--- src/rtl/cpu_ctrl_pkg.sv ---
// Shared types and constants for the mini-CPU control sequencer.
package cpu_ctrl_pkg;

  typedef enum logic [3:0] {
    ST_RST, ST_T0, ST_T1, ST_T2, ST_T3, ST_T4, ST_T5, ST_T6, ST_T7, ST_HALT
  } state_t;

  typedef enum logic [2:0] {
    CL_RTYPE, CL_LD, CL_ST, CL_ADDI, CL_NOP, CL_HALT, CL_ILL
  } iclass_t;

  localparam logic [4:0] OP_LD   = 5'b10000;
  localparam logic [4:0] OP_ST   = 5'b10001;
  localparam logic [4:0] OP_ADDI = 5'b10010;
  localparam logic [4:0] OP_NOP  = 5'b10011;
  localparam logic [4:0] OP_HALT = 5'b11011;
  localparam logic [4:0] ALU_ADD = 5'b00011;

  typedef struct packed {
    logic       pc_out;
    logic       zlow_out;
    logic       mdr_out;
    logic       c_out;
    logic       ba_out;
    logic       gra;
    logic       grb;
    logic       grc;
    logic       r_in;
    logic       r_out;
    logic       mar_in;
    logic       pc_in;
    logic       mdr_in;
    logic       ir_in;
    logic       y_in;
    logic       in_pc;
    logic       zhigh_in;
    logic       zlow_in;
    logic       read;
    logic       write;
    logic [4:0] op;
    logic       illegal;
  } ctrl_t;

endpackage

--- src/rtl/ctrl_decode.sv ---
// Opcode to instruction-class decode; purely combinational.
module ctrl_decode
  import cpu_ctrl_pkg::*;
(
  input  logic [4:0] opc,
  output iclass_t    cls
);

  always_comb begin
    cls = CL_ILL;
    if (!opc[4]) begin
      cls = CL_RTYPE;
    end else begin
      case (opc)
        OP_LD:   cls = CL_LD;
        OP_ST:   cls = CL_ST;
        OP_ADDI: cls = CL_ADDI;
        OP_NOP:  cls = CL_NOP;
        OP_HALT: cls = CL_HALT;
        default: cls = CL_ILL;
      endcase
    end
  end

endmodule

--- src/rtl/cpu_ctrl_seq.sv ---
// Hardwired fetch/decode/execute sequencer; outputs are registered decodes of
// the next state so every strobe comes straight from a flop.
module cpu_ctrl_seq
  import cpu_ctrl_pkg::*;
#(
  parameter int OPW    = 5,
  parameter int MEM_TO = 16
) (
  input  logic           Clock,
  input  logic           clear,
  input  logic [31:0]    IR,
  input  logic           mem_rdy,
  output logic           PCout,
  output logic           Zlowout,
  output logic           MDRout,
  output logic           Cout,
  output logic           BAout,
  output logic           Gra,
  output logic           Grb,
  output logic           Grc,
  output logic           Rin,
  output logic           Rout,
  output logic           MARin,
  output logic           PCin,
  output logic           MDRin,
  output logic           IRin,
  output logic           Yin,
  output logic           InPC,
  output logic           ZHighin,
  output logic           Zlowin,
  output logic           Read,
  output logic           Write,
  output logic [OPW-1:0] op,
  output logic           run,
  output logic           fault,
  output logic           illegal
);

  localparam int CW = (MEM_TO > 1) ? $clog2(MEM_TO + 1) : 1;

  state_t        state, state_nxt;
  logic [4:0]    opc, opc_nxt;
  iclass_t       cls;
  logic [CW-1:0] cnt, cnt_nxt;
  logic          is_wait, timeout;
  ctrl_t         ctl, ctl_nxt;

  // Ra/Rb/Rc/C operand fields are consumed by the select/encode logic.
  logic unused_ir;
  assign unused_ir = ^IR[26:0];

  ctrl_decode u_decode (
    .opc (opc_nxt),
    .cls (cls)
  );

  always_comb begin
    opc_nxt = (state == ST_T2) ? IR[31:27] : opc;
    is_wait = (state == ST_T1) || (state == ST_T6 && cls == CL_LD) ||
              (state == ST_T7 && cls == CL_ST);
    timeout = is_wait && !mem_rdy && (MEM_TO > 0) &&
              (({1'b0, cnt} + (CW+1)'(1)) == (CW+1)'(MEM_TO));

    state_nxt = state;
    case (state)
      ST_RST:  state_nxt = ST_T0;
      ST_T0:   state_nxt = ST_T1;
      ST_T1:   if (mem_rdy) state_nxt = ST_T2;
      ST_T2:   state_nxt = ST_T3;
      ST_T3: begin
        case (cls)
          CL_NOP, CL_ILL: state_nxt = ST_T0;
          CL_HALT:        state_nxt = ST_HALT;
          default:        state_nxt = ST_T4;
        endcase
      end
      ST_T4:   state_nxt = ST_T5;
      ST_T5:   state_nxt = (cls == CL_LD || cls == CL_ST) ? ST_T6 : ST_T0;
      ST_T6:   if (cls == CL_ST || mem_rdy) state_nxt = ST_T7;
      ST_T7:   if (cls == CL_LD || mem_rdy) state_nxt = ST_T0;
      ST_HALT: state_nxt = ST_HALT;
      default: state_nxt = ST_RST;
    endcase
    if (timeout) state_nxt = ST_HALT;

    // Counter only runs while parked in a wait state; any move clears it.
    cnt_nxt = (is_wait && state_nxt == state) ? cnt + CW'(1) : '0;
  end

  always_comb begin
    ctl_nxt = '0;
    case (state_nxt)
      ST_T0: begin
        ctl_nxt.pc_out = 1'b1; ctl_nxt.mar_in = 1'b1;
        ctl_nxt.in_pc = 1'b1;  ctl_nxt.zlow_in = 1'b1;
      end
      ST_T1: begin
        ctl_nxt.zlow_out = 1'b1; ctl_nxt.pc_in = 1'b1;
        ctl_nxt.read = 1'b1;     ctl_nxt.mdr_in = 1'b1;
      end
      ST_T2: begin
        ctl_nxt.mdr_out = 1'b1; ctl_nxt.ir_in = 1'b1;
      end
      ST_T3: begin
        if (cls == CL_RTYPE || cls == CL_ADDI) begin
          ctl_nxt.grb = 1'b1; ctl_nxt.r_out = 1'b1; ctl_nxt.y_in = 1'b1;
        end else if (cls == CL_LD || cls == CL_ST) begin
          ctl_nxt.grb = 1'b1; ctl_nxt.ba_out = 1'b1; ctl_nxt.y_in = 1'b1;
        end
        ctl_nxt.illegal = (cls == CL_ILL);
      end
      ST_T4: begin
        ctl_nxt.zlow_in = 1'b1;
        if (cls == CL_RTYPE) begin
          ctl_nxt.grc = 1'b1; ctl_nxt.r_out = 1'b1;
          ctl_nxt.zhigh_in = 1'b1; ctl_nxt.op = opc_nxt;
        end else begin
          ctl_nxt.c_out = 1'b1; ctl_nxt.op = ALU_ADD;
        end
      end
      ST_T5: begin
        ctl_nxt.zlow_out = 1'b1;
        if (cls == CL_LD || cls == CL_ST) ctl_nxt.mar_in = 1'b1;
        else begin
          ctl_nxt.gra = 1'b1; ctl_nxt.r_in = 1'b1;
        end
      end
      ST_T6: begin
        ctl_nxt.mdr_in = 1'b1;
        if (cls == CL_LD) ctl_nxt.read = 1'b1;
        else begin
          ctl_nxt.gra = 1'b1; ctl_nxt.r_out = 1'b1;
        end
      end
      ST_T7: begin
        if (cls == CL_LD) begin
          ctl_nxt.mdr_out = 1'b1; ctl_nxt.gra = 1'b1; ctl_nxt.r_in = 1'b1;
        end else ctl_nxt.write = 1'b1;
      end
      default: ctl_nxt = '0;
    endcase
  end

  always_ff @(posedge Clock or negedge clear) begin
    if (!clear) begin
      state <= ST_RST;
      opc   <= '0;
      cnt   <= '0;
      fault <= 1'b0;
      run   <= 1'b0;
      ctl   <= '0;
    end else begin
      state <= state_nxt;
      opc   <= opc_nxt;
      cnt   <= cnt_nxt;
      fault <= fault | timeout;
      run   <= (state_nxt != ST_RST) && (state_nxt != ST_HALT);
      ctl   <= ctl_nxt;
    end
  end

  assign PCout   = ctl.pc_out;
  assign Zlowout = ctl.zlow_out;
  assign MDRout  = ctl.mdr_out;
  assign Cout    = ctl.c_out;
  assign BAout   = ctl.ba_out;
  assign Gra     = ctl.gra;
  assign Grb     = ctl.grb;
  assign Grc     = ctl.grc;
  assign Rin     = ctl.r_in;
  assign Rout    = ctl.r_out;
  assign MARin   = ctl.mar_in;
  assign PCin    = ctl.pc_in;
  assign MDRin   = ctl.mdr_in;
  assign IRin    = ctl.ir_in;
  assign Yin     = ctl.y_in;
  assign InPC    = ctl.in_pc;
  assign ZHighin = ctl.zhigh_in;
  assign Zlowin  = ctl.zlow_in;
  assign Read    = ctl.read;
  assign Write   = ctl.write;
  assign op      = OPW'(ctl.op);
  assign illegal = ctl.illegal;

endmodule

--- config.mk ---
export PLATFORM = asap7
export DESIGN_NAME = cpu_ctrl_seq
export DESIGN_NICKNAME = d
export VERILOG_FILES = /design/src/rtl/cpu_ctrl_pkg.sv /design/src/rtl/ctrl_decode.sv /design/src/rtl/cpu_ctrl_seq.sv
export SDC_FILE = /design/constraint.sdc
export NUM_CORES = 1
export LEC_CHECK = 0
export ABC_CLOCK_PERIOD_IN_PS = 495
export BUFFER_PORTS_ARGS = -buffer_cell BUFx3_ASAP7_75t_R
export CAP_MARGIN = 30
export CORE_UTILIZATION = 40
export CORNER = BC
export CTS_CLUSTER_DIAMETER = 30
export DETAILED_ROUTE_END_ITERATION = 6
export SLEW_MARGIN = 20
export SYNTH_ARGS = -nofsm -noshare
export SYNTH_HDL_FRONTEND = slang
export SYNTH_SLANG_ARGS = --single-unit
--- constraint.sdc ---
# times in ps, capacitances in fF
create_clock -name Clock -period 495 [get_ports Clock]
set_input_delay 74.25 -clock Clock [delete_from_list [all_inputs] [get_ports Clock]]
set_output_delay 74.25 -clock Clock [all_outputs]
set_load 1 [all_outputs]
--- asap7_excerpts/config.mk ---
# Some lines of asap7/config.mk
# The design's config.mk overrides what is set with ?=.
export DONT_USE_CELLS          = *x1p*_ASAP7* *xp*_ASAP7*
export DONT_USE_CELLS          += SDF* ICG*
export PLACE_DENSITY ?= 0.60
export MIN_ROUTING_LAYER       ?= M2
export MIN_CLK_ROUTING_LAYER   ?= M4
export MAX_ROUTING_LAYER       ?= M7
--- asap7_excerpts/tech.lef ---
# Some lines of asap7/lef/asap7_tech_1x_201209.lef
LAYER M1
  TYPE ROUTING ;
  DIRECTION VERTICAL ;
  PITCH 0.036 ;
  WIDTH 0.018 ;
END M1
LAYER M2
  TYPE ROUTING ;
  DIRECTION HORIZONTAL ;
  WIDTH 0.018 ;
  PITCH 0.045 0.036 ;
END M2
LAYER M3
  TYPE ROUTING ;
  DIRECTION VERTICAL ;
  PITCH 0.036 ;
  WIDTH 0.018 ;
END M3
LAYER M4
  TYPE ROUTING ;
  DIRECTION HORIZONTAL ;
  PITCH 0.048 ;
  WIDTH 0.024 ;
END M4
LAYER M5
  TYPE ROUTING ;
  DIRECTION VERTICAL ;
  PITCH 0.048 ;
  WIDTH 0.024 ;
END M5
LAYER M6
  TYPE ROUTING ;
  DIRECTION HORIZONTAL ;
  PITCH 0.064 ;
  WIDTH 0.032 ;
END M6
LAYER M7
  TYPE ROUTING ;
  DIRECTION VERTICAL ;
  PITCH 0.064 ;
  WIDTH 0.032 ;
  TYPE ROUTING ;
  DIRECTION VERTICAL ;
END M7
# Some lines of asap7/lef/asap7sc7p5t_28_R_1x_220121a.lef
SITE asap7sc7p5t
  CLASS CORE ;
  SIZE 0.054 BY 0.270 ;
END asap7sc7p5t
--- asap7_excerpts/setRC.tcl ---
# Some lines of asap7/setRC.tcl
# kohm/um and fF/um, for estimates until the routed wires are extracted.
set_layer_rc -layer M2 -resistance 4.62311E-02 -capacitance 1.84542E-01
set_layer_rc -layer M3 -resistance 3.63251E-02 -capacitance 1.53955E-01
set_layer_rc -layer M4 -resistance 2.03083E-02 -capacitance 1.89434E-01
set_layer_rc -layer M5 -resistance 1.93005E-02 -capacitance 1.71593E-01
set_layer_rc -layer M6 -resistance 1.18619E-02 -capacitance 1.76146E-01
set_layer_rc -layer M7 -resistance 1.25311E-02 -capacitance 1.47030E-01
set_wire_rc -signal -resistance 3.23151E-02 -capacitance 1.73323E-01
set_wire_rc -clock -resistance 5.13971E-02 -capacitance 1.44549E-01
--- asap7_excerpts/cells.lib ---
/* Parts of the Liberty data used for synthesis and timing (excerpt, values as in the source). It
   holds, for a selection of cell families, the type with the most total area after synthesis (run
   1). Some cells of the worst setup path after layout (run 1) are included. Delay tables are given
   for some arcs of that path, cut to the rows and columns near its slews and loads. Of an arc's
   conditions, only those that set its delay on the path are kept. Further tables are examples, with
   their first few index points only. All files have the units and conditions of the first. Other
   cells, attributes and tables are omitted. */
/* asap7/lib/NLDM/asap7sc7p5t_AO_RVT_FF_nldm_211120.lib.gz */
library (asap7sc7p5t_AO_RVT_FF_nldm_211120) {
  delay_model : table_lookup;
  capacitive_load_unit (1,ff);
  leakage_power_unit : "1pW";
  time_unit : "1ps";
  voltage_unit : "1V";
  nom_temperature : 0;
  nom_voltage : 0.77;
  operating_conditions (PVT_0P77V_0C) {
    process : 1;
    temperature : 0;
    voltage : 0.77;
  }
  lu_table_template (delay_template_7x7_x1) {
    variable_1 : input_net_transition;
    variable_2 : total_output_net_capacitance;
  }
  cell (AO221x1_ASAP7_75t_R) {
    area : 0.1458;
    pin (Y) {
      direction : output;
      function : "(A1 * A2) + (B1 * B2) + (C)";
      max_capacitance : 46.08;
      timing () {
        related_pin : "B1";
        timing_sense : positive_unate;
        timing_type : combinational;
        when : "(A1 * !A2 * B2 * !C)";
        cell_fall (delay_template_7x7_x1) {
          index_1 ("10, 20, 40");
          index_2 ("5.76, 11.52");
          values ( \
            "34.3538, 48.0323", \
            "37.0739, 50.7698", \
            "41.9066, 55.4943" \
          );
        }
      }
    }
    pin (A1) {
      direction : input;
      capacitance : 0.524398;
      rise_capacitance : 0.51688;
      fall_capacitance : 0.524398;
    }
    pin (A2) {
      direction : input;
      capacitance : 0.490212;
      rise_capacitance : 0.487368;
      fall_capacitance : 0.490212;
    }
    pin (B1) {
      direction : input;
      capacitance : 0.570435;
      rise_capacitance : 0.570421;
      fall_capacitance : 0.570435;
    }
    pin (B2) {
      direction : input;
      capacitance : 0.537586;
      rise_capacitance : 0.537586;
      fall_capacitance : 0.532511;
    }
    pin (C) {
      direction : input;
      capacitance : 0.534412;
      rise_capacitance : 0.526688;
      fall_capacitance : 0.534412;
    }
  }
}
/* asap7/lib/NLDM/asap7sc7p5t_INVBUF_RVT_FF_nldm_220122.lib.gz */
library (asap7sc7p5t_INVBUF_RVT_FF_nldm_211120) {
  cell (INVx1_ASAP7_75t_R) {
    area : 0.04374;
    leakage_power () {
      value : 32.6162;
    }
    pin (Y) {
      direction : output;
      function : "!A";
      max_capacitance : 46.08;
    }
    pin (A) {
      direction : input;
      capacitance : 0.683716;
      rise_capacitance : 0.683678;
      fall_capacitance : 0.683716;
    }
  }
}
/* asap7/lib/NLDM/asap7sc7p5t_OA_RVT_FF_nldm_211120.lib.gz */
library (asap7sc7p5t_OA_RVT_FF_nldm_211120) {
  lu_table_template (delay_template_7x7_x1) {
    variable_1 : input_net_transition;
    variable_2 : total_output_net_capacitance;
  }
  cell (OA211x2_ASAP7_75t_R) {
    area : 0.11664;
    pin (Y) {
      direction : output;
      function : "(A1 * B * C) + (A2 * B * C)";
      max_capacitance : 92.16;
      timing () {
        related_pin : "A2";
        timing_sense : positive_unate;
        timing_type : combinational;
        cell_fall (delay_template_7x7_x1) {
          index_1 ("20, 40");
          index_2 ("1.44, 2.88");
          values ( \
            "26.6167, 29.4031", \
            "32.2548, 35.0184" \
          );
        }
      }
    }
    pin (A1) {
      direction : input;
      capacitance : 0.541166;
      rise_capacitance : 0.536639;
      fall_capacitance : 0.541166;
    }
    pin (A2) {
      direction : input;
      capacitance : 0.570419;
      rise_capacitance : 0.570067;
      fall_capacitance : 0.570419;
    }
    pin (B) {
      direction : input;
      capacitance : 0.437017;
      rise_capacitance : 0.437017;
      fall_capacitance : 0.430291;
    }
    pin (C) {
      direction : input;
      capacitance : 0.447261;
      rise_capacitance : 0.447261;
      fall_capacitance : 0.439142;
    }
  }
  cell (OA21x2_ASAP7_75t_R) {
    area : 0.10206;
    leakage_power () {
      value : 118.393;
    }
    pin (Y) {
      direction : output;
      function : "(A1 * B) + (A2 * B)";
      max_capacitance : 92.16;
    }
    pin (A1) {
      direction : input;
      capacitance : 0.618357;
      rise_capacitance : 0.61012;
      fall_capacitance : 0.618357;
    }
    pin (A2) {
      direction : input;
      capacitance : 0.64849;
      rise_capacitance : 0.64849;
      fall_capacitance : 0.648421;
    }
    pin (B) {
      direction : input;
      capacitance : 0.636321;
      rise_capacitance : 0.636321;
      fall_capacitance : 0.629252;
    }
  }
}
/* asap7/lib/NLDM/asap7sc7p5t_SIMPLE_RVT_FF_nldm_211120.lib.gz */
library (asap7sc7p5t_SIMPLE_RVT_FF_nldm_250407) {
  lu_table_template (delay_template_7x7) {
    variable_1 : input_net_transition;
    variable_2 : total_output_net_capacitance;
  }
  cell (AND2x2_ASAP7_75t_R) {
    area : 0.08748;
    cell_leakage_power : 91.3895;
    leakage_power () {
      value : 91.3895;
    }
    pin (Y) {
      direction : output;
      function : "(A * B)";
      max_capacitance : 92.16;
    }
    pin (A) {
      direction : input;
      capacitance : 0.565527;
      rise_capacitance : 0.565527;
      fall_capacitance : 0.554236;
    }
    pin (B) {
      direction : input;
      capacitance : 0.577011;
      rise_capacitance : 0.576139;
      fall_capacitance : 0.577011;
    }
  }
  cell (AND4x1_ASAP7_75t_R) {
    area : 0.10206;
    pin (Y) {
      direction : output;
      function : "(A * B * C * D)";
      max_capacitance : 46.08;
      timing () {
        related_pin : "A";
        timing_sense : positive_unate;
        timing_type : combinational;
        cell_rise (delay_template_7x7) {
          index_1 ("10, 20");
          index_2 ("0.72, 1.44, 2.88");
          values ( \
            "20.1919, 23.0759, 27.9072", \
            "22.7831, 25.654, 30.4707" \
          );
        }
      }
    }
    pin (A) {
      direction : input;
      capacitance : 0.65759;
      rise_capacitance : 0.656388;
      fall_capacitance : 0.65759;
    }
    pin (B) {
      direction : input;
      capacitance : 0.613859;
      rise_capacitance : 0.613859;
      fall_capacitance : 0.603316;
    }
    pin (C) {
      direction : input;
      capacitance : 0.612111;
      rise_capacitance : 0.612111;
      fall_capacitance : 0.600632;
    }
    pin (D) {
      direction : input;
      capacitance : 0.630056;
      rise_capacitance : 0.630056;
      fall_capacitance : 0.617848;
    }
  }
  cell (OR4x1_ASAP7_75t_R) {
    area : 0.10206;
    pin (Y) {
      direction : output;
      function : "(A) + (B) + (C) + (D)";
      max_capacitance : 46.08;
      timing () {
        related_pin : "D";
        timing_sense : positive_unate;
        timing_type : combinational;
        cell_fall (delay_template_7x7) {
          index_1 ("5, 10, 20");
          index_2 ("2.88, 5.76, 11.52, 23.04");
          values ( \
            "33.0621, 40.9857, 55.1036, 82.0395", \
            "33.85, 41.7729, 55.8902, 82.8226", \
            "35.3639, 43.2724, 57.4055, 84.3501" \
          );
        }
      }
    }
    pin (A) {
      direction : input;
      capacitance : 0.65693;
      rise_capacitance : 0.65693;
      fall_capacitance : 0.65538;
    }
    pin (B) {
      direction : input;
      capacitance : 0.613645;
      rise_capacitance : 0.602144;
      fall_capacitance : 0.613645;
    }
    pin (C) {
      direction : input;
      capacitance : 0.612334;
      rise_capacitance : 0.599666;
      fall_capacitance : 0.612334;
    }
    pin (D) {
      direction : input;
      capacitance : 0.630443;
      rise_capacitance : 0.61667;
      fall_capacitance : 0.630443;
    }
  }
  cell (OR5x1_ASAP7_75t_R) {
    area : 0.11664;
    pin (Y) {
      direction : output;
      function : "(A) + (B) + (C) + (D) + (E)";
      max_capacitance : 46.08;
      timing () {
        related_pin : "E";
        timing_sense : positive_unate;
        timing_type : combinational;
        cell_fall (delay_template_7x7) {
          index_1 ("20, 40, 80");
          index_2 ("1.44, 2.88");
          values ( \
            "36.968, 42.1233", \
            "39.3605, 44.5211", \
            "42.4702, 47.7857" \
          );
        }
      }
    }
    pin (A) {
      direction : input;
      capacitance : 0.56734;
      rise_capacitance : 0.56734;
      fall_capacitance : 0.565436;
    }
    pin (B) {
      direction : input;
      capacitance : 0.522478;
      rise_capacitance : 0.511084;
      fall_capacitance : 0.522478;
    }
    pin (C) {
      direction : input;
      capacitance : 0.520474;
      rise_capacitance : 0.508527;
      fall_capacitance : 0.520474;
    }
    pin (D) {
      direction : input;
      capacitance : 0.52088;
      rise_capacitance : 0.508005;
      fall_capacitance : 0.52088;
    }
    pin (E) {
      direction : input;
      capacitance : 0.561649;
      rise_capacitance : 0.547954;
      fall_capacitance : 0.561649;
    }
  }
  cell (XNOR2x2_ASAP7_75t_R) {
    area : 0.16038;
    pin (Y) {
      direction : output;
      function : "(A * B) + (!A * !B)";
      max_capacitance : 92.16;
      timing () {
        related_pin : "B";
        timing_sense : non_unate;
        timing_type : combinational;
        cell_rise (delay_template_7x7) {
          index_1 ("40, 80");
          index_2 ("2.88, 5.76, 11.52");
          values ( \
            "30.251, 34.3231, 42.0639", \
            "35.4639, 39.5367, 47.2814" \
          );
        }
      }
    }
    pin (A) {
      direction : input;
      capacitance : 1.08224;
      rise_capacitance : 1.07583;
      fall_capacitance : 1.08224;
    }
    pin (B) {
      direction : input;
      capacitance : 1.01434;
      rise_capacitance : 1.01434;
      fall_capacitance : 0.918217;
    }
  }
}
/* asap7/lib/NLDM/asap7sc7p5t_SEQ_RVT_FF_nldm_220123.lib */
library (asap7sc7p5t_SEQ_RVT_FF_nldm_220123) {
  lu_table_template (delay_template_7x7) {
    variable_1 : input_net_transition;
    variable_2 : total_output_net_capacitance;
  }
  power_lut_template (passive_power_template_7x1) {
    variable_1 : input_transition_time;
  }
  cell (DFFASRHQNx1_ASAP7_75t_R) {
    area : 0.37908;
    leakage_power () {
      value : 190.671;
    }
    pin (QN) {
      direction : output;
      function : "IQN";
      max_capacitance : 46.08;
      timing () {
        related_pin : "CLK";
        timing_sense : non_unate;
        timing_type : rising_edge;
        cell_fall (delay_template_7x7) {
          index_1 ("20, 40, 80");
          index_2 ("5.76, 11.52, 23.04");
          values ( \
            "60.73, 76.2625, 103.966", \
            "64.8754, 80.4174, 108.155", \
            "70.3828, 85.9414, 113.695" \
          );
        }
      }
    }
    pin (CLK) {
      direction : input;
      capacitance : 0.503152;
      rise_capacitance : 0.503152;
      fall_capacitance : 0.502958;
      internal_power () {
        when : "(!D * !RESETN * !SETN * !QN)";
        rise_power (passive_power_template_7x1) {
          index_1 ("5, 10, 20");
          values ( \
            "0.3345, 0.32966, 0.324972" \
          );
        }
      }
    }
    pin (D) {
      direction : input;
      capacitance : 0.623429;
      rise_capacitance : 0.623429;
      fall_capacitance : 0.620511;
    }
    pin (RESETN) {
      direction : input;
      capacitance : 0.802909;
      rise_capacitance : 0.802909;
      fall_capacitance : 0.800303;
    }
    pin (SETN) {
      direction : input;
      capacitance : 1.16446;
      rise_capacitance : 1.16211;
      fall_capacitance : 1.16446;
    }
    ff (IQN,IQNN) {
      clear : "!SETN";
      clocked_on : "CLK";
      next_state : "!D";
      preset : "!RESETN";
    }
  }
}
Word level (Yosys, flattened, before mapping)

Index checks and enable logic that the tools add are counted.

Bits in registers: 39
Latch bits: 0
Bits in writable memories: 0
ROM bits: 0
Memories kept: 0

Add/sub/neg operators: 2
Multiply operators: 0
Divide/modulo/power cells: 0
Magnitude comparators: 0
Eq/ne operators: 31
Shift operators: 0
Muxes and demuxes: 40
Bitwise operators: 1
Reduce and logical (&&, ||, !) cells: 20

Operators by type and width:

| operator                                                              | number |
|---|---|
| 4-bit case mux with 10 select lines                                   | 1 |
| 4-bit by 3-bit equality test with 1-bit output, second input constant | 8 |
| 5-bit equality test, second input constant                            | 5 |
| 1-bit two-way mux                                                     | 21 |
| 5-bit two-way mux                                                     | 4 |
| 4-bit by 2-bit equality test with 1-bit output, second input constant | 4 |
| 4-bit two-way mux                                                     | 4 |
| 3-bit case mux with 5 select lines                                    | 1 |
| 4-bit equality test, second input constant                            | 3 |
| 3-bit equality test, second input constant                            | 3 |
| 4-bit by 1-bit equality test with 1-bit output, second input constant | 2 |
| 1-bit case mux with 2 select lines                                    | 4 |
| 4-bit case mux with 2 select lines                                    | 1 |
| 2-bit OR reduction                                                    | 4 |
| 5-bit by 1-bit adder with 6-bit output, second input constant         | 1 |
| 3-bit by 2-bit equality test with 1-bit output, second input constant | 2 |
| 6-bit by 5-bit equality test with 1-bit output, second input constant | 1 |
| 1-bit logical AND                                                     | 6 |
| 1-bit logical OR                                                      | 6 |
| 3-bit two-way mux                                                     | 2 |
| 1-bit case mux with 3 select lines                                    | 2 |
| 5-bit by 1-bit adder with 5-bit output, second input constant         | 1 |
| 4-bit equality test                                                   | 1 |
| 4-bit zero test                                                       | 1 |
| other kinds (6)                                                       | 6 |

Longest topological paths before layout

Gate-level depths: netlist (run 1).

Word-level depth: 15
Mapped depth: 11

Cells and area by module

Synthesis (run 1) repeated with hierarchy kept, for this count alone.

Cells, all modules: 201
Area, all modules: 28.854 um^2

By module, submodules not included:

| module       | times used | cells each | area each (um^2) |
|---|---|---|---|
| cpu_ctrl_seq | 1          | 191        | 27.964 |
| ctrl_decode  | 1          | 10         | 0.889 |

Least setup slack after synthesis (run 1)

No wires, ideal clock.

Path kind: reg-to-reg
From: register state[0]
To: register cnt[0]
Setup time: 15.0 ps
Arrival: 274.1 ps
Required time: 480.0 ps
Path slack: 206.0 ps
Stages on the path, launching flop included: 12
Cells stage by stage: DFFASRHQNx1 BUFx6f OR2x2 BUFx6f OR5x1 AO221x1 BUFx6f OA211x2 OR4x1 BUFx6f XNOR2x2 AND4x1

Cells in the longest elaborated chain, start to end: 15

RTL lines:

| what                                                                                         | RTL line            | source |
|---|---|---|
| start: declaration                                                                           | cpu_ctrl_seq.sv:41  | `state_t state, state_nxt;` |
| start signal: assignment                                                                     | cpu_ctrl_seq.sv:153 | `state <= state_nxt;` |
| parallel branches: the longest is 11 deep, another holds 4-bit case mux with 10 select lines | -                   |  |
| 4-bit two-way mux (*)                                                                        | cpu_ctrl_seq.sv:84  | `if (timeout) state_nxt = ST_HALT;` |
| via state_nxt[3]                                                                             | cpu_ctrl_seq.sv:41  |  |
| 4-bit equality test (*)                                                                      | cpu_ctrl_seq.sv:87  | `cnt_nxt = (is_wait && state_nxt == state) ? cnt + CW'(1) : '0;` |
| 1-bit logical AND (*)                                                                        | cpu_ctrl_seq.sv:87  |  |
| 5-bit two-way mux (*)                                                                        | cpu_ctrl_seq.sv:87  |  |
| via cnt_nxt[0]                                                                               | cpu_ctrl_seq.sv:44  | `logic [CW-1:0] cnt, cnt_nxt;` |
| end signal: assignment                                                                       | cpu_ctrl_seq.sv:155 | `cnt <= cnt_nxt;` |
| end: declaration                                                                             | cpu_ctrl_seq.sv:44  |  |

Mark *: on every way through the listed nets, which the timed path passes.

Worst setup path after layout (run 1)

From: register state[1]
To: register cnt[4]

Cells in the longest elaborated chain, start to end: 15

RTL lines:

| what                                                                                         | RTL line |
|---|---|
| parallel branches: the longest is 13 deep, another holds 4-bit case mux with 10 select lines | - |
| 1-bit logical AND (*)                                                                        | cpu_ctrl_seq.sv:87 |
| 5-bit two-way mux (*)                                                                        | cpu_ctrl_seq.sv:87 |
| via cnt_nxt[4]                                                                               | cpu_ctrl_seq.sv:44 |

Marked as above.

Use of the excerpt's cells after synthesis (run 1)

Instances and area:

| cell                          | number | area of all instances (um^2) |
|---|---|---|
| DFFASRHQNx1                   | 38     | 14.405 |
| INVx1                         | 41     | 1.793 |
| OA21x2                        | 15     | 1.531 |
| AND2x2                        | 13     | 1.137 |
| AND4x1                        | 8      | 0.816 |
| OA211x2                       | 5      | 0.583 |
| AO221x1                       | 3      | 0.437 |
| OR5x1                         | 3      | 0.350 |
| XNOR2x2                       | 2      | 0.321 |
| OR4x1                         | 3      | 0.306 |
| types not in the excerpt (31) | 96     | 10.308 |
| total                         | 227    | 31.989 |

Cell delays on the worst setup path of the routed design (run 1)

Loads are pin plus wire capacitance. Wire resistance can move a delay away from a plain table lookup.

Path kind: reg-to-reg
Launch clock arrival: 38.3 ps

Arc by arc:

| cell        | arc       | transitions  | wire delay to the input (ps) | input transition (ps) | load (fF) | arc delay (ps) | output arrival (ps) |
|---|---|---|---|---|---|---|---|
| DFFASRHQNx1 | CLK -> QN | rise -> fall | 0.0                          | 25.8                  | 10.68     | 73.7           | 112.0 |
| OR2x2       | A -> Y    | fall -> fall | 2.8                          | 69.1                  | 6.56      | 34.6           | 149.4 |
| OR5x1       | E -> Y    | fall -> fall | 1.2                          | 23.0                  | 1.71      | 38.2           | 188.8 |
| AO221x1     | B1 -> Y   | fall -> fall | 0.1                          | 17.1                  | 6.12      | 36.6           | 225.5 |
| OA211x2     | A2 -> Y   | fall -> fall | 0.2                          | 36.6                  | 0.70      | 29.9           | 255.5 |
| OR4x1       | D -> Y    | fall -> fall | 0.1                          | 9.3                   | 7.60      | 45.1           | 300.7 |
| XNOR2x2     | B -> Y    | fall -> rise | 1.1                          | 46.4                  | 4.04      | 32.6           | 334.4 |
| AND4x1      | A -> Y    | rise -> rise | 0.3                          | 17.6                  | 0.97      | 23.1           | 357.8 |

Arrival: 357.9 ps
Required time: 520.8 ps
Path slack: 162.9 ps

==> summary.md, run 1 <==
| Metric | Value |
|---|---|
| Fillcell total | 434 |
| Max Clk Rate | 3.01 GHz |
| Clk Latency, worst-skew pair | 39 ps |
| Grt ovf | 0 |
| CTS clock-pin slew for the worst setup and hold paths | 26 ps |
| Static leakage power | 19.1 nW |
| Hpwl dp | 441 um |
| Clock buffer depth | 2 |
| Tmin final | 332 ps |
| Cell Area, Placed | 37.1 um^2 |
| Rel. slew slack | 73.2% |
| Skew final | 3.57 ps |
| Final setup fails | 0 |
| Netlist cell types | 41 |
| M2 Wirelength | 229 um |
| First-pass GRT wire length | 961 um |
| Placer Congestion | 0.548 |
| Row cnt | 32 |
| Htree depth | 2 |
| # clock sinks | 38 |
| Vias | 2,244 |
| Ys async rst share | 100% |
| Fin crit share | 67.1% |
| Status | complete, no violations |
| Most frequent cell after synthesis | INVx1 |
| DR WL/cell | 1.64 um |
| WS Path Type | reg2reg |
| Synthesized area per cell | 0.141 um^2 |
| Endpoints failing hold | 0 |
| Routed wl M3 | 292 um |
| Count of pins over their slew limit | 0 |
| Arrival @ worst endpoint | 358 ps |
| Worst-margin pin slew | 85.8 ps |
| Worst VDD drop | 2.67 mV |
| Initial core utilization | 41.6% |
| Area Growth Syn to Fin | 18.0% |
| IO Count | 63 |
| Mapped Cells | 227 |
| Share of layout cells above drive strength 1 | 33.3% |
| Pin count of the biggest net entering global routing | 39 |
| Max incr delay on CP | 74 ps |
| Synth top area cells | DFFASRHQNx1, INVx1, OA21x2 |
| Post-synth top cells | INVx1, DFFASRHQNx1, OA21x2, AND2x2 |
| Area of the die | 120 um^2 |
| Drt pass-1 iters | 2 |
| Antenna Violating Nets Remaining | 0 |
| CP Launch Type | flop |
| WL M4 | 48 um |
| # Post-CTS Setup Buffers | 0 |
| Number of max-cap violations | 0 |
| Slowest CP cell | DFFASRHQNx1 |
| CP required | 521 ps |
| Remaining DRCs | 0 |
| Final WL | 587 um |
| Final hold slack | 37.7 ps |
| Antenna diodes | 0 |
| Total power | 0.000537 W |
| Die X | 10.9 um |
| CTS tree | built |
| Mapped Area | 32.0 um^2 |
| RSZ-0062 raised after global routing | no |
| Layout net count | 328 |
| Critical Path, Cell by Cell | OR2x2 -> OR5x1 -> AO221x1 -> OA211x2 -> OR4x1 -> XNOR2x2 -> AND4x1 |
| Num CTS Buffers | 5 |
| Number of hold buffers added after CTS | 0 |
| Ys Warns | 1 |
| GRT Util Overall | 6.16% |
| Pwr dens | 14,200 mW/mm^2 |
| Placed cells | 350 |
| Finished Cell Area | 37.8 um^2 |
| Leading area contributor after synthesis | DFFASRHQNx1 |
| Number of synthesized register bits | 38 |
| CP Capture Type | flop |
| Core area | 77.0 um^2 |
| I/O Buffers | 34 |
| Post-synth top flop | DFFASRHQNx1 |
| Cell chosen for the clock root | BUFx2 |
| Initial DRC count | 61 |
| Post-DR vias/cell | 6.27 |
| Worst-path maximum fanout | 11 |
| Yosys top cell area share | 45.0% |
| Die height | 10.9 um |
| Fin Setup TNS | 0 ps |
| PostCTS Resize Cnt | 0 |
| Worst Hold Class | reg2reg |
| Vias in the first global route | 2,071 |
| Post-synthesis sequential area ratio | 45.0% |
| Non-Filler Instances | 358 |
-- report_power, final --
part	leakage, nW	switching [W]	internal, W
registers	4.10	0.0000344	0.000138
clock network	0.468	0.0000398	0.0000250
logic	14.6	0.000163	0.000137
total	19.1	0.000238	0.000300
-- worst paths after layout --
check,from,end,slack [ps],depth (start not counted)
worst max register to register,state[1]$_DFF_PN0_,cnt[4]$_DFF_PN0_,163,7
worst min-delay path,fault$_DFF_PN0_,fault$_DFF_PN0_,38,1
worst min register to register,fault$_DFF_PN0_,fault$_DFF_PN0_,38,1
max in group asynchronous,clear,PCin$_DFF_PN0_,432,1
min in group asynchronous,clear,Cout$_DFF_PN0_,41,1
worst max-delay path,state[1]$_DFF_PN0_,cnt[4]$_DFF_PN0_,163,7
-- cell type report --
class	count	area (um^2)	share of cell area (%)
flip-flops and latches	38	14.4	38.1
multi-input cells	134	14.3	38.0
repair buffers	34	2.97	7.88
well taps	64	1.87	4.94
inverters	41	1.79	4.75
tie cells	39	1.71	4.52
clock buffers	6	0.539	1.43
clock inverters	2	0.146	0.386
-- metal layers --
metal / GRT usage (%) / part of all wire [%] / vias up
M3: 12.6 / 50 / 122
M6: 0 / 0 / 0
M7: 0 / 0 / -
M5: 1.62 / 2.9 / 0
M4: 2.16 / 8.2 / 24
M1: - / - / 859
M2: 13.6 / 39 / 1239
-- through the flow --
step | setup WS (ps) | utilization (%)
after floorplan | 206 | -
after global placement | 169 | 48.2
after detailed placement | 171 | 48.2
after CTS | 165 | 49.1
after global routing | 155 | 49.1
final | 163 | 49.1
-- worst max-delay path: cells and delay by family, from the launching register on --
| kind | cells | cell delay (ps) |
|---|---|---|
| simple gates | 4 | 141 |
| flops | 1 | 74 |
| compound gates | 2 | 66 |
| xor+xnor | 1 | 33 |
-- sequential cells by signal, indices dropped and copies added, names as in the netlist, 4 cells and up --
signal,flops
cnt,5
opc,5
op,4
state,4
-- cells by family (layout without fill, tap and decap cells) --
| family | count (synthesis) | after routing | share of synthesized area [%] |
|---|---|---|---|
| other cells | 2 | 39 | 0.273 |
| compound gates | 54 | 54 | 19.6 |
| buf+inv | 53 | 83 | 9.89 |
| flops | 38 | 38 | 45.0 |
| xor+xnor | 3 | 3 | 1.50 |
| simple gates | 77 | 77 | 23.7 |
-- cells in the final DEF, fill, tap and decap left out, types with 2 or more instances in the layout --
cell type,n
INVx1,41
NAND2x2,2
OAI21x1,6
NAND2x1,11
AO21x1,12
OR2x2,4
OA21x2,15
OR4x1,3
AND4x1,8
OR4x2,3
AND3x1,12
XNOR2x2,2
AO221x1,3
AOI21x1,3
INVx3,2
OR5x1,3
BUFx2,5
BUFx3,34
OA211x2,5
TIEHIx1,38
DFFASRHQNx1,38
NOR2x1,6
AND4x2,2
AOI211x1,2
OR3x1,3
AO32x1,4
AND2x2,13
No activity file was read; power rests on OpenSTA's default activity.
==> inputs of run 2 (changes only) <==
--- a/config.mk
+++ b/config.mk
@@ -5,7 +5,8 @@
 export SDC_FILE = /design/constraint.sdc
 export NUM_CORES = 1
 export LEC_CHECK = 0
-export ABC_CLOCK_PERIOD_IN_PS = 495
+export ABC_AREA = 1
+export ABC_CLOCK_PERIOD_IN_PS = 326
 export BUFFER_PORTS_ARGS = -buffer_cell BUFx3_ASAP7_75t_R
 export CAP_MARGIN = 30
 export CORE_UTILIZATION = 40
==> constraint.sdc (replaced) <==
# times in ps, capacitances in fF
create_clock -name Clock -period 326 [get_ports Clock]
set_input_delay 48.9 -clock Clock [delete_from_list [all_inputs] [get_ports Clock]]
set_output_delay 48.9 -clock Clock [all_outputs]
set_load 1 [all_outputs]
==> run 2 against run 1 <==
Against the previous run:
- synthesized cell count grew 15%
- sequential cell count is the same
- final cell count grew 14%
- core utilization grew 0.47 points
- highest routed layer unchanged
- critical path depth grew 8
- first-iteration DRC count shrank 3.3%
- synthesized area grew 12%
- final area grew 13%
- critical path type unchanged
- global-route usage shrank 0.67 points
- critical endpoint is now MARin$_DFF_PN0_
- largest cell class is now multi-input gates
- sequential power grew 39%
- setup slack lost 140 ps
==> summary.md, run 2 <==
| Metric | Value |
|---|---|
| Status | complete, no violations |
| Grt ovf | 0 (unchanged) |
| Vias in the first global route | 2,054 (-0.82%) |
| WS Path Type | reg2reg |
| Fin Setup TNS | 0 ps (unchanged) |
| Clk Latency, worst-skew pair | 39 ps (about the same) |
| Xor and xnor fraction of the mapped netlist area | 1.35% (-0.16 points) |
| Area Growth Syn to Fin | 19.7% |
| Fin crit share | 92.6% (+25 points) |
| Htree depth | 2 (unchanged) |
| Buf/Inv on CP | 4 (+4) |
| Most common cell after layout, fill and taps aside | INVx1 |
| Largest family of logic cells by synthesized area | simple AND/OR/NAND/NOR gates |
| Static leakage power | 22.0 nW (+15%) |
| Number of hold buffers added after CTS | 0 (unchanged) |
| Rel. slew slack | 73.5% (+0.37 points) |
| Slowest CP cell | DFFASRHQNx1 |
| Vias | 2,196 (-2.1%) |
| Ys async rst share | 100% (unchanged) |
| Commonest cells after routing, fill and taps aside | INVx1, BUFx3, DFFASRHQNx1, TIEHIx1, NAND2x1 |
| # Post-CTS Setup Buffers | 0 (unchanged) |
| # clock sinks | 38 (unchanged) |
| Critical Path, Cell by Cell | BUFx3 -> NOR2x2 -> NAND3x1 -> NAND2x2 -> NOR2x2 -> INVx1 -> OAI21x1 -> NOR2x1 -> INVx2 -> NAND2x1 -> NOR2x1 -> INVx1 -> OAI21x1 -> NAND2x1 -> OAI21x1 |
| CP Launch Type | flop |
| Final setup fails | 0 (unchanged) |
| Share of layout cells above drive strength 1 | 26.8% (-6.5 points) |
| Number of max-cap violations | 0 (unchanged) |
| Biggest regs | cnt x5, opc x5 |
| Area of the die | 131 um^2 (+9.4%) |
| Initial DRC count | 59 (-3.3%) |
| Hpwl dp | 448 um (+1.4%) |
| PostCTS Resize Cnt | 0 (unchanged) |
| Ys Warns | 1 (unchanged) |
| Endpoints failing hold | 0 (unchanged) |
| GR Util M3 | 10.8% (-1.8 points) |
| Post-DR vias/cell | 5.40 (-14%) |
| Synthesized area per cell | 0.137 um^2 (-3.0%) |
| Clock buffer depth | 2 (unchanged) |
| Leading area contributor after synthesis | DFFASRHQNx1 |
| Max Clk Rate | 3.31 GHz (+10%) |
| Layout net count | 373 (+14%) |
| DR WL/cell | 1.35 um (-17%) |
| First-pass GRT wire length | 937 um (-2.5%) |
| Number of synthesized register bits | 38 (unchanged) |
| Mapped Area | 35.7 um^2 (+12%) |
| M2 usage | 12.3% (-1.3 points) |
| Post-synth top flop | DFFASRHQNx1 |
| Die height | 11.4 um (+4.6%) |
| Remaining DRCs | 0 (unchanged) |
| Worst Hold Class | in2async |
| Drt pass-1 iters | 3 (+1) |
| Pin count of the biggest net entering global routing | 39 (unchanged) |
| Count of pins over their slew limit | 0 (unchanged) |
| IO Count | 63 (unchanged) |
| Core area | 86.3 um^2 (+12%) |
| Netlist cell types | 31 (-24%) |
| Worst-margin pin slew | 84.6 ps (-1.19 ps) |
| Post-synthesis sequential area ratio | 40.4% (-4.7 points) |
| Final WL | 551 um (-6.1%) |
| CP Capture Type | flop |
| Pre-CTS setup slack | 28.8 ps (-142 ps) |
| RSZ-0062 raised after global routing | no |
| Max incr delay on CP | 43 ps (-31 ps) |
| Row cnt | 34 (+6.3%) |
| Area share of and/or/nand/nor cells after synthesis | 36.0% (+12 points) |
| GRT Util Overall | 5.49% (-0.67 points) |
| I/O Buffers | 34 (unchanged) |
| Pwr dens | 24,100 mW/mm^2 (+69%) |
| CP delay by family, top | simple AND/OR/NAND/NOR gates |
| CTS clock-pin slew for the worst setup and hold paths | 27 ps (about the same) |
| Gr busiest metal | M2 |
| Mapped Cells | 261 (+15%) |
| GR Layer Usage M4 | 1.62% (-0.54 points) |
| Skew final | 4.18 ps (+0.605 ps) |
| Cell chosen for the clock root | BUFx2 |
| Arrival @ worst endpoint | 328 ps (-30 ps) |
| Synth top area cells | DFFASRHQNx1, OAI21x1, INVx1 |
| Worst VDD drop | 5.20 mV (+94%) |
| Worst-path maximum fanout | 9 (-2) |
| Top cell by count, worst path | OAI21x1 |
| Post-synth top cells | INVx1, DFFASRHQNx1, NAND2x1, NOR2x1, OAI21x1 |
| Die X | 11.4 um (+4.6%) |
| Num CTS Buffers | 5 (unchanged) |
| Tmin final | 302 ps (-30.3 ps) |
| Final setup margin | 24.2 ps (-139 ps) |
| Compound-Gate Fraction of Synth Area | 11.2% (-8.4 points) |
| Placer Congestion | 0.543 (-0.84%) |
| Initial core utilization | 41.4% (-0.17 points) |
| Fillcell total | 471 (+8.5%) |
| Antenna diodes | 0 (unchanged) |
| Yosys top cell area share | 40.4% (-4.7 points) |
| CTS tree | built |
| Post-synthesis adder-cell area fraction | 0% (unchanged) |
| Antenna Violating Nets Remaining | 0 (unchanged) |
| CP required | 352 ps (-169 ps) |
| Most frequent cell after synthesis | INVx1 |
[run 2: cell count changes after synthesis, sizes merged, moves of 14 or more]
cell / before / now
NAND2: 13 / 35
NOR2: 7 / 29
INV: 41 / 61
OAI21: 6 / 21
NAND3: 0 / 14
OA21: 15 / 1
[run 2: worst paths after layout]
check,startpoint,end,slack (ps),cells past startpoint
hold / removal,clear,MARin$_DFF_PN0_,16,1
hold reg to reg,fault$_DFF_PN0_,fault$_DFF_PN0_,38,1
max in group asynchronous,clear,opc[3]$_DFF_PN0_,287,1
setup reg to reg,state[0]$_DFF_PN0_,MARin$_DFF_PN0_,24,15
setup / recovery,state[0]$_DFF_PN0_,MARin$_DFF_PN0_,24,15
min in group Clock,mem_rdy,IRin$_DFF_PN0_,23,2
[run 2: logic make-up after synthesis]
family	after synthesis
AND/OR/NAND/NOR	113
buffers and inverters	69
flip-flops	38
AO/OA/AOI/OAI	36
XOR/XNOR	3
other	2
[run 2: power breakdown]
group	leakage, nW	switching (W)	internal, W
Combinational	17.2	0.000436	0.000236
Clock	0.663	0.0000592	0.0000573
Sequential	4.06	0.0000273	0.000212
[run 2: metal layers]
layer / share of wire [%] / routed length [um] / vias to the layer above
M6: 0 / 0 / 0
M3: 48 / 265 / 72
M2: 42 / 230 / 1204
M1: - / - / 900
M7: 0 / 0 / -
M5: 4.0 / 22 / 0
M4: 5.8 / 32 / 20
[run 2: metrics by stage]
stage / hold WS, ps / util [%] / area, um^2 / power (W) / std cells
floorplan: 32.0 / - / 37.3 / 0.000823 / 298
global placement: 37.7 / 48.5 / 41.9 / 0.000917 / 399
detailed placement: 37.1 / 48.5 / 41.9 / 0.000922 / 399
CTS: 17.4 / 49.5 / 42.7 / 0.00104 / 407
global route: 16.1 / 49.5 / 42.7 / 0.00107 / 407
finish: 16.1 / 49.5 / 42.7 / 0.00103 / 407
[run 2: worst register-to-register path, delay by kind of cell, from the launching register on]
kind	cells	stage delay, ps
buffers and inverters	4	56
AND/OR/NAND/NOR	8	151
flip-flops	1	43
AO/OA/AOI/OAI	3	40
[run 2: layout make-up]
class	count	area, um^2	share of cell area, %
Tie cell	39	1.71	3.99
Clock buffer	7	0.773	1.81
Sequential cell	38	14.4	33.7
Multi-Input combinational cell	152	17.4	40.6
Inverter	61	2.83	6.62
Tap cell	68	1.98	4.64
Clock inverter	1	0.0875	0.205
Timing Repair Buffer	41	3.59	8.40
